### config.mk
export PLATFORM = ihp-sg13g2
export DESIGN_NAME = mmio_responder
export DESIGN_NICKNAME = d
export VERILOG_FILES = /design/src/rtl/mmio_responder.sv
export SDC_FILE = /design/constraint.sdc
export NUM_CORES = 1
export LEC_CHECK = 0
export ABC_AREA = 1
export BUFFER_PORTS_ARGS = -buffer_cell sg13g2_buf_2
export CORE_ASPECT_RATIO = 1.75
export CORE_UTILIZATION = 35
export CTS_BUF_LIST = sg13g2_buf_16
export CTS_CLUSTER_SIZE = 4
export DETAILED_ROUTE_END_ITERATION = 8
export PLACE_DENSITY = 0.56
export SLEW_MARGIN = 0
export SYNTH_ARGS = -nofsm -noshare
export SYNTH_HDL_FRONTEND = slang
export SYNTH_SLANG_ARGS = --single-unit
### constraint.sdc
create_clock -name Clk -period 1.6 [get_ports Clk]
set_input_delay 0.48 -clock Clk [delete_from_list [all_inputs] [get_ports Clk]]
set_output_delay 0.48 -clock Clk [all_outputs]
set_load 0.02 [all_outputs]
### src/rtl/mmio_responder.sv
// mmio_responder
//    Memory-mapped responder on the MIPS data-memory port. Decodes a
//    256-byte window at BASE_ADDR and serves five word registers:
//       0x00 DATA    store pushes a byte into the output FIFO, load returns 0
//       0x04 STATUS  {expired, ovf, full, empty, count}; store is W1C
//       0x08 RELOAD  timer reload value; a store also loads the counter
//       0x0C COUNT   current timer count (read-only)
//       0x10 CTRL    {irq_en, timer_en}
//    Any other in-window offset reads as 0 and ignores stores.
//
// Ports
//    Clk, reset            clock, synchronous active-high reset
//    req, Address, wr,     CPU access strobe, byte address, store flag and
//    WriteData             store data (all valid in the req cycle)
//    ReadData, ReadValid   registered load response, one cycle after req
//    out_data, out_valid,  FIFO head byte and valid; the consumer pops it
//    out_ready             by holding out_ready while out_valid is high
//    irq                   irq_en & expired
module mmio_responder #(
   parameter logic [31:0] BASE_ADDR  = 32'hFFFF_FF00,
   parameter int unsigned FIFO_DEPTH = 4
) (
   input  logic        Clk,
   input  logic        reset,
   input  logic        req,
   input  logic [31:0] Address,
   input  logic        wr,
   input  logic [31:0] WriteData,
   output logic [31:0] ReadData,
   output logic        ReadValid,
   output logic [7:0]  out_data,
   output logic        out_valid,
   input  logic        out_ready,
   output logic        irq
);

   localparam int AW = $clog2(FIFO_DEPTH);
   localparam int CW = AW + 1;

   // word offsets (Address[7:2])
   localparam logic [5:0] OFF_DATA   = 6'h00;
   localparam logic [5:0] OFF_STATUS = 6'h01;
   localparam logic [5:0] OFF_RELOAD = 6'h02;
   localparam logic [5:0] OFF_COUNT  = 6'h03;
   localparam logic [5:0] OFF_CTRL   = 6'h04;

   // ---------------------------------------------------------------
   // State
   // ---------------------------------------------------------------
   logic [7:0]    mem_q [FIFO_DEPTH];
   logic [AW-1:0] rd_ptr_q, rd_ptr_d;
   logic [AW-1:0] wr_ptr_q, wr_ptr_d;
   logic [CW-1:0] fcnt_q, fcnt_d;
   logic          ovf_q, ovf_d;

   logic [31:0]   reload_q, reload_d;
   logic [31:0]   tcnt_q, tcnt_d;
   logic          expired_q, expired_d;
   logic          timer_en_q, timer_en_d;
   logic          irq_en_q, irq_en_d;

   logic [31:0]   rdata_q, rdata_d;
   logic          rvalid_q, rvalid_d;

   // ---------------------------------------------------------------
   // Decode
   // ---------------------------------------------------------------
   logic       hit, wr_hit, rd_hit;
   logic [5:0] word;
   logic       unused_addr;

   assign hit         = req && (Address[31:8] == BASE_ADDR[31:8]);
   assign wr_hit      = hit && wr;
   assign rd_hit      = hit && !wr;
   assign word        = Address[7:2];
   assign unused_addr = ^Address[1:0];

   logic data_wr, status_wr, reload_wr, ctrl_wr;

   assign data_wr   = wr_hit && (word == OFF_DATA);
   assign status_wr = wr_hit && (word == OFF_STATUS);
   assign reload_wr = wr_hit && (word == OFF_RELOAD);
   assign ctrl_wr   = wr_hit && (word == OFF_CTRL);

   // ---------------------------------------------------------------
   // FIFO control
   // ---------------------------------------------------------------
   logic full, empty, pop, push, ovf_set;

   assign full  = (fcnt_q == CW'(FIFO_DEPTH));
   assign empty = (fcnt_q == '0);
   assign pop   = !empty && out_ready;
   // a pop in the same cycle frees a slot, so a full FIFO still accepts
   assign push    = data_wr && (!full || pop);
   assign ovf_set = data_wr && full && !pop;

   always_comb begin
      wr_ptr_d = push ? wr_ptr_q + AW'(1) : wr_ptr_q;
      rd_ptr_d = pop  ? rd_ptr_q + AW'(1) : rd_ptr_q;
      fcnt_d   = fcnt_q;
      case ({push, pop})
         2'b10:   fcnt_d = fcnt_q + CW'(1);
         2'b01:   fcnt_d = fcnt_q - CW'(1);
         default: fcnt_d = fcnt_q;
      endcase
      // hardware set takes priority over the W1C clear
      ovf_d = ovf_set || (ovf_q && !(status_wr && WriteData[5]));
   end

   // ---------------------------------------------------------------
   // Timer
   // ---------------------------------------------------------------
   logic tick_en, expire;

   assign tick_en = timer_en_q && (tcnt_q != '0);
   assign expire  = tick_en && (tcnt_q == 32'd1);

   always_comb begin
      reload_d = reload_q;
      tcnt_d   = tcnt_q;
      if (reload_wr) begin
         // a software reload overrides a coinciding expiry
         reload_d = WriteData;
         tcnt_d   = WriteData;
      end else if (expire) begin
         tcnt_d = reload_q;   // reload 0 leaves the timer parked at 0
      end else if (tick_en) begin
         tcnt_d = tcnt_q - 32'd1;
      end
      expired_d  = (expire && !reload_wr) ||
                   (expired_q && !(status_wr && WriteData[6]));
      timer_en_d = ctrl_wr ? WriteData[0] : timer_en_q;
      irq_en_d   = ctrl_wr ? WriteData[1] : irq_en_q;
   end

   // ---------------------------------------------------------------
   // Read mux: registers as they stand before this cycle's updates
   // ---------------------------------------------------------------
   logic [31:0] status_w;

   assign status_w = 32'({expired_q, ovf_q, full, empty, fcnt_q});

   always_comb begin
      rdata_d  = '0;
      rvalid_d = rd_hit;
      if (rd_hit) begin
         case (word)
            OFF_STATUS: rdata_d = status_w;
            OFF_RELOAD: rdata_d = reload_q;
            OFF_COUNT:  rdata_d = tcnt_q;
            OFF_CTRL:   rdata_d = {30'b0, irq_en_q, timer_en_q};
            default:    rdata_d = '0;
         endcase
      end
   end

   // ---------------------------------------------------------------
   // Sequential
   // ---------------------------------------------------------------
   always_ff @(posedge Clk) begin
      if (reset) begin
         for (int i = 0; i < FIFO_DEPTH; i++) mem_q[i] <= '0;
         rd_ptr_q   <= '0;
         wr_ptr_q   <= '0;
         fcnt_q     <= '0;
         ovf_q      <= 1'b0;
         reload_q   <= '0;
         tcnt_q     <= '0;
         expired_q  <= 1'b0;
         timer_en_q <= 1'b0;
         irq_en_q   <= 1'b0;
         rdata_q    <= '0;
         rvalid_q   <= 1'b0;
      end else begin
         if (push) mem_q[wr_ptr_q] <= WriteData[7:0];
         rd_ptr_q   <= rd_ptr_d;
         wr_ptr_q   <= wr_ptr_d;
         fcnt_q     <= fcnt_d;
         ovf_q      <= ovf_d;
         reload_q   <= reload_d;
         tcnt_q     <= tcnt_d;
         expired_q  <= expired_d;
         timer_en_q <= timer_en_d;
         irq_en_q   <= irq_en_d;
         rdata_q    <= rdata_d;
         rvalid_q   <= rvalid_d;
      end
   end

   assign ReadData  = rdata_q;
   assign ReadValid = rvalid_q;
   assign out_data  = mem_q[rd_ptr_q];
   assign out_valid = !empty;
   assign irq       = irq_en_q && expired_q;

endmodule

=== Yosys cells after proc, flatten, opt, wreduce, memory -nomap -nowiden ===
Memory sizes are Yosys's and may differ from the RTL's. A register that Yosys moved wholly into a read port is not among the register bits.
Index checks and enable logic that the tools add are counted.

* Eq/ne operators: 9
* Reductions and logical operators: 36
* Bitwise operators: 1
* Mux-type cells: 15
* $add $sub $neg: 5

{| class="wikitable"
|+ Operators with widths
! cell !! count
|-
| 32-bit case mux with 4 select lines || 1
|-
| 32-bit 2-to-1 mux || 3
|-
| 32-bit by 1-bit equality test with 1-bit output, second input constant || 1
|-
| 32-bit nonzero test || 1
|-
| 32-bit by 1-bit subtractor with 32-bit output, second input constant || 1
|-
| 24-bit equality test, second input constant || 1
|-
| 1-bit logical AND || 19
|-
| 6-bit by 2-bit equality test with 1-bit output, second input constant || 2
|-
| 8-bit 2-to-1 mux || 1
|-
| 8-bit OR reduction || 1
|-
| 1-bit zero test || 7
|-
| 6-bit by 1-bit equality test with 1-bit output, second input constant || 1
|-
| 6-bit by 3-bit equality test with 1-bit output, second input constant || 1
|-
| 6-bit zero test || 1
|-
| 1-bit 2-to-1 mux || 6
|-
| 2-bit 2-to-1 mux || 3
|-
| 3-bit case mux with 2 select lines || 1
|-
| 2-bit by 1-bit adder with 2-bit output, second input constant || 2
|-
| 3-bit by 1-bit adder with 3-bit output, second input constant || 1
|-
| 3-bit equality test, second input constant || 1
|-
| 3-bit zero test || 1
|-
| 1-bit logical OR || 3
|-
| 3-bit nonzero test || 1
|-
| 3-bit by 1-bit subtractor with 3-bit output, second input constant || 1
|-
| 5 further kinds || 5
|}

* Logic and storage cells: 78
* Register bits after elaboration: 108
* Input bits: 69
* Output and inout bits: 43
* RAM bits: 32
* Memories kept: 1

{| class="wikitable"
|+ Memories
! name !! words !! bits a word !! read ports !! clocked after Yosys merged registers in !! wr ports !! line !! text
|-
| mem_q || 4 || 8 || 1 || 1 || 4 || 50 || <nowiki>logic [7:0] mem_q [FIFO_DEPTH];</nowiki>
|}

=== Longest topological paths before layout ===
Gate-level depths: netlist of run 1.

* Depth after elaboration: 10
* Mapped depth: 16

=== Worst setup path after synthesis of run 1 ===
Ideal clock, no wire load.

* Path kind: in2reg
* From: in Address[22]
* To: mem mem_q[2][0]
* Library setup time: 118 ps
* Data arrival time: 1497 ps
* Slack: -15 ps
* Required time: 1482 ps
* Cell stages on the path: 12
* Path through: nand2_2 > nor2_2 > nand2_2 > nor2_2 > nand3_1 > nor3_2 > nand2_2 > nor2_2 > inv_4 > nor3_2 > nand2_1 > nand2_1

{| class="wikitable"
|+ RTL lines
! what !! line !! text
|-
| start, declared || 26 || <nowiki>input logic [31:0] Address,</nowiki>
|-
| end, declared || 50 ||
|}

=== Worst setup path after layout of run 1 ===
* From: reg tcnt_q[9]
* To: reg tcnt_q[16]

* Cells in the longest elaborated chain, start to end: 5

{| class="wikitable"
|+ RTL lines
! what !! line !! text
|-
| start, declared || 57 || <nowiki>logic [31:0] tcnt_q, tcnt_d;</nowiki>
|-
| start signal, assigned || 181 || <nowiki>tcnt_q <= tcnt_d;</nowiki>
|-
| branches (longest 5 deep; another with 32-bit by 1-bit subtractor with 32-bit output) || - ||
|}

Several ways; the timed one is not identified. The select of a mux whose other input is x is not followed.
A chain may end at the register's enable or synchronous reset.

==> results of run 1 <==
==> sequential cells by signal, indices dropped and copies added (netlist names), named ones only <==
name / count
ReadData: 32
mem_q: 32
reload_q: 32
tcnt_q: 32
fcnt_q: 3
rd_ptr_q: 2
wr_ptr_q: 2
ReadValid: 1
expired_q: 1
irq_en_q: 1
ovf_q: 1
timer_en_q: 1
==> cell usage in the layout, fill, tap and decap left out, types with 4 or more instances in the layout <==
cell / n
nor2_1: 117
buf_1: 151
buf_8: 21
xor2_1: 4
nand2_2: 26
nand2b_1: 17
o21ai_1: 70
nor2b_2: 4
buf_4: 21
buf_2: 140
inv_1: 64
dfrbpq_1: 140
nor2b_1: 41
nand4_1: 10
buf_16: 51
inv_2: 9
nor3_1: 29
nor3_2: 9
nor2_2: 18
nand3_1: 42
tiehi: 142
a22oi_1: 41
nand2_1: 183
a21oi_1: 99
==> how the worst max path moves through the flow <==
stage           startpoint  depth (start not counted)  slack (ns)          end
2_1_floorplan  Address[22]                         12       -0.02  mem_q[2][0]
3_5_place_dp   Address[16]                         13       -0.31    tcnt_q[6]
5_1_grt          tcnt_q[9]                         13       -0.04   tcnt_q[31]
4_1_cts        Address[16]                         14       0.001   tcnt_q[30]
3_3_place_gp   Address[16]                         13       -0.27   tcnt_q[18]
6_report         tcnt_q[9]                         13        0.04   tcnt_q[16]
==> tightest hold or removal path: stages (launching register included) <==
cell and delay (ns):
dfrbpq_1 0.17, nand2_1 0.04, nand2_1 0.04
==> area by class of cell <==
type | count | share of cell area (%)
inverter | 61 | 1.77
clock inverter | 14 | 0.377
clock buffer | 49 | 11.0
tie | 142 | 5.09
sequential | 142 | 34.4
multi-input combinational | 722 | 31.3
timing repair buffer | 335 | 16.1
==> cells by family after synthesis <==
logic type,share of synthesized area [%]
AOI/OAI and AO/OA,14.5
xor gates and xnor gates,0.615
buffers and inverters,6.60
DFF,49.1
other,0.0512
and+or+nand+nor,29.2
==> routing by layer <==
metal	part of all wire [%]	vias to the layer above
Metal3	36	209
Metal1	-	4196
Metal5	0	-
Metal2	59	3468
Metal4	5.0	0
==> power groups by stage <==
stage	Sequential [mW]	Combinational, mW	Clock (mW)
finish	4.83	0.234	6.04
global route	4.83	0.262	6.30
CTS	4.83	0.228	6.10
detailed placement	4.86	0.227	0
global placement	4.86	0.225	0
floorplan	4.86	0.0988	0
==> synthesized netlist by cell type (2+ instances only) <==
| cell type | n | share of area, % |
|---|---|---|
| nand2_1 | 189 | 9.7 |
| dfrbpq_1 | 142 | 49 |
| nor2_1 | 123 | 6.3 |
| a21oi_1 | 99 | 6.3 |
| o21ai_1 | 70 | 4.5 |
| inv_1 | 53 | 2.0 |
| nand3_1 | 42 | 2.7 |
| nor2b_1 | 42 | 2.7 |
| a22oi_1 | 41 | 3.1 |
| nor3_1 | 32 | 2.0 |
| buf_1 | 27 | 1.4 |
| nand2_2 | 20 | 1.5 |
| nand2b_1 | 17 | 1.1 |
| nor2_2 | 12 | 0.92 |
| buf_2 | 11 | 0.70 |
| buf_4 | 10 | 1.0 |
| nand4_1 | 10 | 0.77 |
| inv_2 | 6 | 0.31 |
| nor3_2 | 6 | 0.69 |
| buf_8 | 4 | 0.67 |
| xor2_1 | 4 | 0.41 |
| nor2b_2 | 3 | 0.27 |
| a21o_1 | 2 | 0.18 |
| a221oi_1 | 2 | 0.20 |
| inv_4 | 2 | 0.15 |
| nor4_1 | 2 | 0.15 |
| xnor2_1 | 2 | 0.20 |
==> repair_timing <==
action	CTS	global route
hold buffers	0	0
resized for setup	2	34
setup buffers	1	18
endpoints found under the setup margin	3	52
pin swaps	1	21
endpoints found under the hold margin	0	0
==> through the flow <==
stage | TNS, ns | setup WS (ns)
floorplan | -0.124 | -0.0155
global placement | -21.45 | -0.271
detailed placement | -23.72 | -0.314
CTS | 0 | 0.00104
global route | -0.202 | -0.0398
finish | 0 | 0.0425
==> impl_metrics.toml, run 1 <==
[status]
status = "finished, violations left"
violations = "fanout limit"

[clock_tree]
clock_latency_ns = 0.30
cts_tree = "built"
cts_made_buffers = 49
cts_max_path_buffers = 3
h-tree-depth = 5
clock-sinks = 142
cts_root_buf = "buf_16"
clkTransAtPathRegs_ns = 0.02

[setup_path]
required_ns = 1.77
path_cells = "nor2_2 > buf_8 > buf_2 > nand4_1 > nor2b_1 > nand3_1 > nor3_2 > buf_2 > buf_2 > nand2_1 > nand2_1 > nand2_1 > a21oi_1"
r2r_end = "tcnt_q[16]"
worstSetupPathType = "reg2reg"
rr_startpoint = "tcnt_q[9]"
rr_worst_depth = 13
rrSetupSlack_ns = 0.04
crit_buf_inv = 4
cp_slowest_cell = "dfrbpq_2"
path_max_fanout = 7
cp-start-kind = "flop"
crit_arrival_ns = 1.73
critPathMaxStageDelay_ns = 0.18
crit_family = "simple AND/OR/NAND/NOR gates"
end_kind = "flop"

[finish]
utilization_pct = 50.4
area_growth_pct = 42.9
num-fill-cells = 2454
fin_area_sq_um = 20200
finalNonFillerCells = 1465
drive_gt1_share_pct = 20.8
multi_input_area_sq_um = 6330
seqCellArea_sq_um = 6960
n_antenna_cell = 0
fin_nets = 1522

[route]
route.metal4.wl_microns = 1780
drt_pre_antenna_iters = 5
vias = 7873
remaining_drc_errors = 0
routed_via_density = 5.37
drtIter0Drc = 507
post_drt_wl_per_cell_microns = 24.4
route.metal3.wl_microns = 12700
wl_metal2_microns = 21300
detail-route-antenna-nets = 0
wl_microns = 35800

[power]
ir_worst_vdd_mv = 14.0
pwr-share-clk_pct = 54.4
p_per_area_nw_per_um2 = 549
comb_power_share_pct = 2.1
p_leak_nw = 1360
p_seq_share_pct = 43.5
switchingPower_mw = 1.74
power_mw = 11.1
swShare_pct = 15.6
intPower_mw = 9.37

[grt]
grt_first_pass_wirelength_microns = 54100
metal3_usage_pct = 11.0
grt_max_degree = 17
grtUsageTotal_pct = 8.57
grt_pass1_vias = 7746
antenna_found_initial = 0
grt_util_metal4_pct = 0.512
grt_overflow_total = 0
grt.metal2_usage_pct = 24.0
top_usage_layer = "Metal2"

[logic_synthesis]
syn_avg_cell_area_sq_um = 14.5
post_synth_inst_count = 979
synth_ff_type = "dfrbpq_1"
ys_ff_latch = 142
yosysWarnings = 1
yosysUniqueCellTypes = 33
synth_area_sq_um = 14200
ys_seq_area_share_pct = 49.1

[placed_design]
dp_cells = 1384
place.gp.congestion = 0.475
dpl-instance-area_sq_um = 17600
dp_hpwl_microns = 28100
portBuffers = 109

[floorplan]
die_height_microns = 301
die_w_microns = 187
core_region_area_sq_um = 40100
pin_count = 112
die-area_sq_um = 56300
rows = 70
initial_core_util_pct = 35.3
taps = 0

[timing]
relSlewSlack_pct = 89.5
worst_pin_slew_ns = 0.263
slew_violations = 0
finalCritPeriodShare_pct = 97.3
fin_crit_ns = 1.56
hold-worst-slack_ns = 0.285
clock_skew_ns = 0.0160
drv_fanout = 1
setup_viol = 0
max_freq_mhz = 642
finalHoldViolCount = 0

[worst_hold_path]
holdPathStages = 2
whs_endpoint = "mem_q[2][6]"
hold_start = "mem_q[2][6]"
min-delay-path-class = "reg2reg"

[job]
drv_cap = 0
No activity file was read; power rests on OpenSTA's default activity.
==> inputs of run 2 (changes only) <==
==> constraint.sdc (replaced) <==
create_clock -name Clk -period 1.6 [get_ports Clk]
set_input_delay 0 -clock Clk [delete_from_list [all_inputs] [get_ports Clk]]
set_output_delay 0 -clock Clk [all_outputs]
set_load 0.02 [all_outputs]
==> impl_metrics.toml, run 2 (same netlist as run 1, synthesis figures left out) <==
[status]
status = "finished, violations left"
violations = "fanout limit"

[route]
drt_pre_antenna_iters = 5
post_drt_wl_per_cell_microns = 24.9
routed_via_density = 5.51
drtIter0Drc = 509
remaining_drc_errors = 0
detail-route-antenna-nets = 0
vias = 7674
wl_microns = 34800

[floorplan]
die_w_microns = 187
pin_count = 112
core_region_area_sq_um = 40100
die-area_sq_um = 56300
taps = 0
rows = 70
initial_core_util_pct = 35.3
die_height_microns = 301

[setup_path]
rrSetupSlack_ns = 0.1
crit_family = "simple AND/OR/NAND/NOR gates"
path_cells = "nor4_2 > nand3_1 > buf_1 > nor3_2 > nor3_2 > buf_8 > inv_2 > nor2_1 > nor3_1 > nor2_1"
rr_startpoint = "tcnt_q[20]"
critPathMaxStageDelay_ns = 0.23
crit_arrival_ns = 1.67
cp-start-kind = "flop"
end_kind = "flop"
required_ns = 1.77
worstSetupPathType = "reg2reg"
r2r_end = "tcnt_q[24]"
path_max_fanout = 7
rr_worst_depth = 10
crit_buf_inv = 3
cp_slowest_cell = "nor4_2"

[finish]
n_antenna_cell = 0
drive_gt1_share_pct = 18.1
mostFrequentLayoutCell = "nand2_1"
utilization_pct = 48.8
fin_area_sq_um = 19600
fin_nets = 1451
final_cell_mix = "nand2_1 (189), tiehi (142), dfrbpq_1 (141)"
area_growth_pct = 38.3
num-fill-cells = 2475
multi_input_area_sq_um = 6290
seqCellArea_sq_um = 6960

[grt]
grtUsageTotal_pct = 8.40
grt_overflow_total = 0
grt_max_degree = 17
antenna_found_initial = 0
grt_pass1_vias = 7597
grt_first_pass_wirelength_microns = 53100

[power]
ir_worst_vdd_mv = 9.96
p_per_area_nw_per_um2 = 568
p_leak_nw = 1390
power_mw = 11.1

[timing]
clock_skew_ns = 0.00412
max_freq_mhz = 666
finalSetupTns_ns = 0
fin_crit_ns = 1.50
drv_fanout = 1
finalCritPeriodShare_pct = 93.8
finalHoldViolCount = 0
rsz0062_at_grt = "no"
worst_pin_slew_ns = 0.385
setup_viol = 0
relSlewSlack_pct = 84.6
fin_ws_ns = 0.0988
slew_violations = 0

[placed_design]
portBuffers = 109
dp_slack_ns = 0.0617
dpl-instance-area_sq_um = 16600
dp_hpwl_microns = 27700
place.gp.congestion = 0.472

[worst_hold_path]
hold_start = "Address[5]"
whs_endpoint = "timer_en_q"
min-delay-path-class = "in2reg"
holdPathStages = 5

[clock_tree]
clock_latency_ns = 0.29
cts_made_buffers = 49
cts_tree = "built"
cts_max_path_buffers = 3
cts_root_buf = "buf_16"
clock-sinks = 142
clkTransAtPathRegs_ns = 0.02
h-tree-depth = 5

[job]
drv_cap = 0
run 2: changes by cell type in the layout (fill, tap and decap cells not counted), sizes merged:
cell,previous run,this run
dlygate4sd3,0,36
buf,384,277
run 2: worst max-delay path by stage:
stage	from	end	slack (ns)	depth (start not counted)
after floorplan	tcnt_q[8]	tcnt_q[18]	0.23	13
after global placement	tcnt_q[10]	tcnt_q[28]	0.10	12
after detailed placement	tcnt_q[11]	tcnt_q[28]	0.06	12
after CTS	tcnt_q[11]	tcnt_q[28]	0.04	12
after global routing	tcnt_q[13]	tcnt_q[30]	0.002	12
final	tcnt_q[20]	tcnt_q[24]	0.1	10
run 2: routing by layer:
metal | part of all wire, % | track usage [%] | routed length (microns) | vias up
Metal2 | 60 | 23.7 | 20900 | 3424
Metal4 | 4.8 | 0.435 | 1660 | 2
Metal1 | - | - | - | 4047
Metal5 | 0.046 | 0 | 16 | -
Metal3 | 35 | 10.8 | 12200 | 201
run 2: what timing repair did:
action                                  CTS  global route
hold endpoints to repair                 75             0
setup buffers                             0             4
hold buffers                             36             0
gates resized for setup                   0            16
endpoints found under the setup margin    0            29
run 2: worst register-to-register path, delay by kind of cell, from the launching register on:
family	cells	stage delay [ns]
flops	1	0.21
buf+inv	3	0.30
simple gates	7	0.86
run 2: layout make-up:
cell class              instances  share of cell area, %
tie cells                     142                   5.26
multi-input cells             722                   32.1
clock buffers                  49                   11.3
repair buffers                264                   13.5
inverters                      61                   1.81
clock inverters                14                  0.389
flip-flops and latches        142                   35.5
run 2: where the power goes:
group / switching, mW / internal [mW]
combinational: 0.144 / 0.113
sequential: 0.00379 / 4.83
clock: 1.59 / 4.46
total: 1.74 / 9.39
run 2: through the flow:
stage	hold slack, ns	instances
floorplan	0.103	1120
global route	0.0981	1394
CTS	0.0679	1390
detailed placement	0.196	1291
finish	0.0967	1394
global placement	0.192	1291
